==> config.mk <==
export PLATFORM = ihp-sg13g2
export DESIGN_NAME = conv3x3_window_filter
export DESIGN_NICKNAME = d
export VERILOG_FILES = /design/src/rtl/conv3x3_window_filter.sv
export SDC_FILE = /design/constraint.sdc
export NUM_CORES = 2
export LEC_CHECK = 0
export BUFFER_PORTS_ARGS = -buffer_cell sg13g2_buf_1
export CAP_MARGIN = 40
export CORE_MARGIN = 24
export CORE_UTILIZATION = 30
export DETAILED_ROUTE_END_ITERATION = 6
export HOLD_SLACK_MARGIN = 0.06
export PLACE_DENSITY = 0.45
export SKIP_CTS_REPAIR_TIMING = 1
export SYNTH_ARGS = -nofsm -noshare
export SYNTH_HDL_FRONTEND = slang
export SYNTH_SLANG_ARGS = --single-unit
==> constraint.sdc <==
create_clock -name clk -period 3 [get_ports clk]
set_input_delay 0.15 -clock clk [delete_from_list [all_inputs] [get_ports clk]]
set_output_delay 0.15 -clock clk [all_outputs]
set_load 0.03 [all_outputs]
==> src/rtl/conv3x3_window_filter.sv <==
// rtl/conv3x3_window_filter.sv - programmable signed 3x3 weighted-sum filter with round/shift/clamp and position tracking
module conv3x3_window_filter #(
    parameter int IMG_W = 256,
    parameter int IMG_H = 32,
    parameter int ACC_W = 20
) (
    input  logic       clk,
    input  logic       rst_n,
    input  logic       in_valid,
    input  logic [7:0] pixelr1,
    input  logic [7:0] pixelr2,
    input  logic [7:0] pixelr3,
    input  logic [7:0] pixelr4,
    input  logic [7:0] pixelr5,
    input  logic [7:0] pixelr6,
    input  logic [7:0] pixelr7,
    input  logic [7:0] pixelr8,
    input  logic [7:0] pixelr9,
    input  logic       cfg_wr,
    input  logic [3:0] cfg_idx,
    input  logic [7:0] cfg_data,
    output logic [7:0] pixelw,
    output logic       wr,
    output logic       clip,
    output logic       frame_done,
    output logic [8:0] out_col,
    output logic [5:0] out_row
);

    localparam logic [8:0] COL_LAST = 9'(IMG_W - 1);
    localparam logic [5:0] ROW_LAST = 6'(IMG_H - 1);

    logic        [7:0]       pix     [9];
    logic signed [7:0]       coef    [9];
    logic        [3:0]       shift_q;
    logic signed [16:0]      prod_c  [9];
    logic signed [16:0]      prod_q  [9];
    logic signed [ACC_W-1:0] row_q   [3];
    logic signed [ACC_W-1:0] acc_q;
    logic        [3:0]       sh1, sh2, sh3;
    logic                    v1, v2, v3;
    logic signed [ACC_W:0]   rnd_add, rnd, shd;
    logic        [7:0]       pix_c;
    logic                    clip_c;
    logic        [8:0]       col_cnt;
    logic        [5:0]       row_cnt;

    // Gather the window taps into an indexable array (index 4 is the centre)
    always_comb begin
        pix[0] = pixelr1;
        pix[1] = pixelr2;
        pix[2] = pixelr3;
        pix[3] = pixelr4;
        pix[4] = pixelr5;
        pix[5] = pixelr6;
        pix[6] = pixelr7;
        pix[7] = pixelr8;
        pix[8] = pixelr9;
    end

    // Coefficient and shift registers; reset leaves the filter as a passthrough
    always_ff @(posedge clk) begin
        if (!rst_n) begin
            for (int i = 0; i < 9; i++) coef[i] <= (i == 4) ? 8'sd1 : 8'sd0;
            shift_q <= 4'd0;
        end else if (cfg_wr) begin
            for (int i = 0; i < 9; i++) begin
                if (cfg_idx == 4'(i)) coef[i] <= cfg_data;
            end
            if (cfg_idx == 4'd9) shift_q <= cfg_data[3:0];
        end
    end

    // Pixels are unsigned, so zero-extend before the signed multiply
    always_comb begin
        for (int i = 0; i < 9; i++) begin
            prod_c[i] = $signed({9'b0, pix[i]}) * $signed({{9{coef[i][7]}}, coef[i]});
        end
    end

    // Valid bits; clearing them on reset discards any in-flight windows
    always_ff @(posedge clk) begin
        if (!rst_n) begin
            v1 <= 1'b0;
            v2 <= 1'b0;
            v3 <= 1'b0;
        end else begin
            v1 <= in_valid;
            v2 <= v1;
            v3 <= v2;
        end
    end

    // Datapath registers; the shift travels with each window so config changes never hit in-flight data
    always_ff @(posedge clk) begin
        for (int i = 0; i < 9; i++) prod_q[i] <= prod_c[i];
        sh1 <= shift_q;
        for (int r = 0; r < 3; r++) begin
            row_q[r] <= {{(ACC_W-17){prod_q[3*r][16]}},   prod_q[3*r]}
                      + {{(ACC_W-17){prod_q[3*r+1][16]}}, prod_q[3*r+1]}
                      + {{(ACC_W-17){prod_q[3*r+2][16]}}, prod_q[3*r+2]};
        end
        sh2   <= sh1;
        acc_q <= row_q[0] + row_q[1] + row_q[2];
        sh3   <= sh2;
    end

    // Round half-up, arithmetic shift, then saturate to the unsigned 8-bit range
    always_comb begin
        rnd_add = (sh3 == 4'd0) ? '0 : $signed((ACC_W+1)'(1) << (sh3 - 4'd1));
        rnd     = $signed({acc_q[ACC_W-1], acc_q}) + rnd_add;
        shd     = rnd >>> sh3;
        pix_c   = shd[7:0];
        clip_c  = 1'b0;
        if (shd[ACC_W]) begin
            pix_c  = 8'd0;
            clip_c = 1'b1;
        end else if (|shd[ACC_W-1:8]) begin
            pix_c  = 8'd255;
            clip_c = 1'b1;
        end
    end

    // Output register and position counters; counters advance only when a pixel is written
    always_ff @(posedge clk) begin
        if (!rst_n) begin
            pixelw     <= 8'd0;
            wr         <= 1'b0;
            clip       <= 1'b0;
            frame_done <= 1'b0;
            out_col    <= 9'd0;
            out_row    <= 6'd0;
            col_cnt    <= 9'd0;
            row_cnt    <= 6'd0;
        end else begin
            wr         <= v3;
            frame_done <= 1'b0;
            if (v3) begin
                pixelw     <= pix_c;
                clip       <= clip_c;
                out_col    <= col_cnt;
                out_row    <= row_cnt;
                frame_done <= (col_cnt == COL_LAST) && (row_cnt == ROW_LAST);
                if (col_cnt == COL_LAST) begin
                    col_cnt <= 9'd0;
                    row_cnt <= (row_cnt == ROW_LAST) ? 6'd0 : row_cnt + 6'd1;
                end else begin
                    col_cnt <= col_cnt + 9'd1;
                end
            end
        end
    end

endmodule

==> impl_metrics.env <==
export IMPL_leakagePower_nw=11100
export IMPL_cts_buffers=54
export IMPL_tritoncts="built"
export IMPL_seqCellArea_mm2=0.0174
export IMPL_cts_root_buffer="buf_16"
export IMPL_rsz0062_at_grt="yes"
export IMPL_path_max_fanout=4
export IMPL_clockPowerShare=0.231
export IMPL_fin_area_mm2=0.0856
export IMPL_setup_viol=7
export IMPL_combPwrFrac=0.344
export IMPL_cp_required_ns=3.15
export IMPL_ys_top_cells_by_area="dfrbpq_1 (22%), xnor2_1 (15%), nand2_1 (8.8%)"
export IMPL_drive_above_1_share=0.0486
export IMPL_p_int_mw=13.1
export IMPL_dieArea_mm2=0.313
export IMPL_drt_wirelength_per_cell_um=24.3
export IMPL_p_seq_frac=0.425
export IMPL_num_vias=41500
export IMPL_violations="negative setup slack"
export IMPL_vias_per_cell=5.79
export IMPL_avgSynthCellArea_um2=11.8
export IMPL_wl_um=174000
export IMPL_ctsHtreeMaxLevel=3
export IMPL_fmax_ghz=0.325
export IMPL_cts_sinks=353
export IMPL_end_kind="register"
export IMPL_netlist_cell_type_count=36
export IMPL_relSlewSlack=0.705
export IMPL_synth_area_mm2=0.0783
export IMPL_grt_pass1_vias=40600
export IMPL_cts_max_path_buffers=3
export IMPL_setup_ws_ns=-0.0745
export IMPL_die_h_um=559
export IMPL_synth_most_common_cell="nand2_1"
export IMPL_peakVddDrop_v=0.0110
export IMPL_synthTopCellsByCount="nand2_1 (951), xnor2_1 (806), buf_1 (677)"
export IMPL_synth_seq_cells=353
export IMPL_startpoint_type="register"
export IMPL_taps=0
export IMPL_swShare=0.308
export IMPL_insertion_delay_ns=0.31
export IMPL_finalMaxSlewViolations=0
export IMPL_drv_fanout=0
export IMPL_synth_largest_area_cell="dfrbpq_1"
export IMPL_antenna_found_initial=2
export IMPL_multi_input_area_mm2=0.0546
export IMPL_nets=7262
export IMPL_syn_instance_count=6622
export IMPL_grt_overflow_total=0
export IMPL_synth_top_area_frac=0.221
export IMPL_ant_nets=0
export IMPL_clk_pin_slew_ns=0.03
export IMPL_cp_arrival_ns=3.23
export IMPL_grt_usage=0.0696
export IMPL_hpwl_um=143000
export IMPL_n_fill_cell=17700
export IMPL_p_sw_mw=5.85
export IMPL_power_density_mw_per_mm2=222
export IMPL_initialDrtViolationCount=2005
export IMPL_yosysWarnings=3
export IMPL_status="finished, violations left"
export IMPL_std_cell_rows=134
export IMPL_hold_violations=0
export IMPL_final_util=0.331
export IMPL_hold_path_class="register to register"
export IMPL_fin_crit_sh=1.02
export IMPL_skew_ns=0.0154
export IMPL_core_mm2=0.259
export IMPL_worst_slew_pin_slew_ns=0.741
export IMPL_dr_pass1_iters=5
export IMPL_critPathKind="register to register"
export IMPL_fp_dieW_um=559
export IMPL_grt_max_degree=9
export IMPL_drcViolationCount=0
export IMPL_grt_pass1_wl_um=265000
export IMPL_place_congestion=0.479
export IMPL_design_portCount=114
export IMPL_initial_utilization=0.303
export IMPL_portBuffers=113
export IMPL_synth_main_ff_cell="dfrbpq_1"
export IMPL_yosysSeqAreaShare=0.221
export IMPL_min_period_ns=3.07
export IMPL_maxCapViolCount=0
export IMPL_placed_area_mm2=0.0807
export IMPL_area_delta_synth_final_pct=9.21
[power groups by stage]
| stage | Combinational [mW] | Sequential, mW | Clock, mW |
|---|---|---|---|
| after floorplan | 5.32 | 7.64 | 0 |
| after global placement | 6.14 | 8.12 | 0 |
| after detailed placement | 6.19 | 8.13 | 0 |
| after CTS | 6.22 | 8.08 | 4.49 |
| after global routing | 7.35 | 8.17 | 4.69 |
| final | 6.54 | 8.06 | 4.39 |
[area by class of cell]
type	instances	share of cell area
Antenna cell	2	0.000127
Clock buffer	58	0.0307
Clock inverter	2	0.000127
Inverter	218	0.0139
Multi-Input combinational cell	5291	0.638
Sequential cell	353	0.203
Tie cell	353	0.0299
Timing Repair Buffer	903	0.0842
[worst paths after layout]
kind                                             from              endpoint  slack (ns)  cells past startpoint
worst max-delay path            prod_q[0][34]$_DFF_P_  row_q[0][17]$_DFF_P_       -0.07                     22
worst min-delay path                   sh1[3]$_DFF_P_        sh2[3]$_DFF_P_        0.18                      0
worst max register to register  prod_q[0][34]$_DFF_P_  row_q[0][17]$_DFF_P_       -0.07                     22
worst min register to register         sh1[3]$_DFF_P_        sh2[3]$_DFF_P_        0.18                      0
[critical path: stages (launching register included)]
cell      delay (ns)
dfrbpq_2        0.19
o21ai_1         0.13
a21o_1          0.17
buf_1           0.09
a21oi_2         0.07
or3_1           0.20
a221oi_1        0.17
buf_2           0.12
nand3_1         0.13
o21ai_1         0.13
a221oi_1        0.14
buf_1           0.11
or4_1           0.20
nand3_1         0.07
o21ai_1         0.10
a22oi_1         0.14
nand3_1         0.11
a221oi_1        0.17
buf_2           0.13
nand2_2         0.07
nor2_1          0.08
o21ai_1         0.08
a221oi_1        0.14
[through the flow]
stage	std cells	setup slack (ns)	setup TNS, ns	power [mW]	hold WS [ns]
after floorplan	6974	0.0339	0	13.0	0.184
after global placement	6934	-0.0120	-0.0193	14.3	0.185
after detailed placement	6936	-0.0679	-0.399	14.3	0.184
after CTS	6996	-0.0826	-0.523	18.8	-0.0606
after global routing	7178	-0.331	-3.31	20.2	0.165
final	7180	-0.0745	-0.331	19.0	0.185
[layout by cell type, fill, tap and decap left out, types with 27 or more instances in the layout]
cell type,synthesis,layout
a22oi_1,163,163
inv_1,218,218
nand3b_1,35,35
and3_1,28,27
buf_16,0,59
nand4_1,49,49
buf_1,677,767
xnor2_1,806,806
nand2_1,951,922
or2_1,169,169
dfrbpq_2,0,47
nand2_2,1,30
nor2b_1,112,107
mux2_1,104,104
nand3_1,155,155
dfrbpq_1,353,306
and2_1,244,242
nor2_1,488,472
tiehi,1,353
a21o_1,150,149
nor3_1,110,99
nand2b_1,224,221
o21ai_1,673,673
a221oi_1,94,94
buf_2,61,97
xor2_1,250,250
a21oi_1,413,390
[cell families (layout without fill, tap and decap cells)]
| logic type | after synthesis | after routing | share of synthesized area |
|---|---|---|---|
| AO/OA/AOI/OAI | 1495 | 1495 | 0.190 |
| other | 1 | 355 | 0.0000926 |
| flip-flops | 353 | 353 | 0.221 |
| XOR/XNOR | 1056 | 1056 | 0.196 |
| multiplexers | 105 | 105 | 0.0246 |
| AND/OR/NAND/NOR | 2635 | 2635 | 0.280 |
| buffers and inverters | 977 | 1181 | 0.0888 |
[flip-flops by register name, summed over array words and instances, names as in the netlist, 4 cells and up]
name,count
col_cnt,9
sh2,4
sh3,4
shift_q,4
sh1,4
acc_q,20
out_col,9
row_q,57
out_row,6
row_cnt,6
pixelw,8
prod_q,144
coef,72
[metal layers]
layer	global-route usage	vias up	routed length, um
Metal1	-	22600	-
Metal3	0.118	649	78700
Metal2	0.165	18300	92000
Metal5	0	-	27
Metal4	0	8	3630
(Power assumes the default switching activity.)
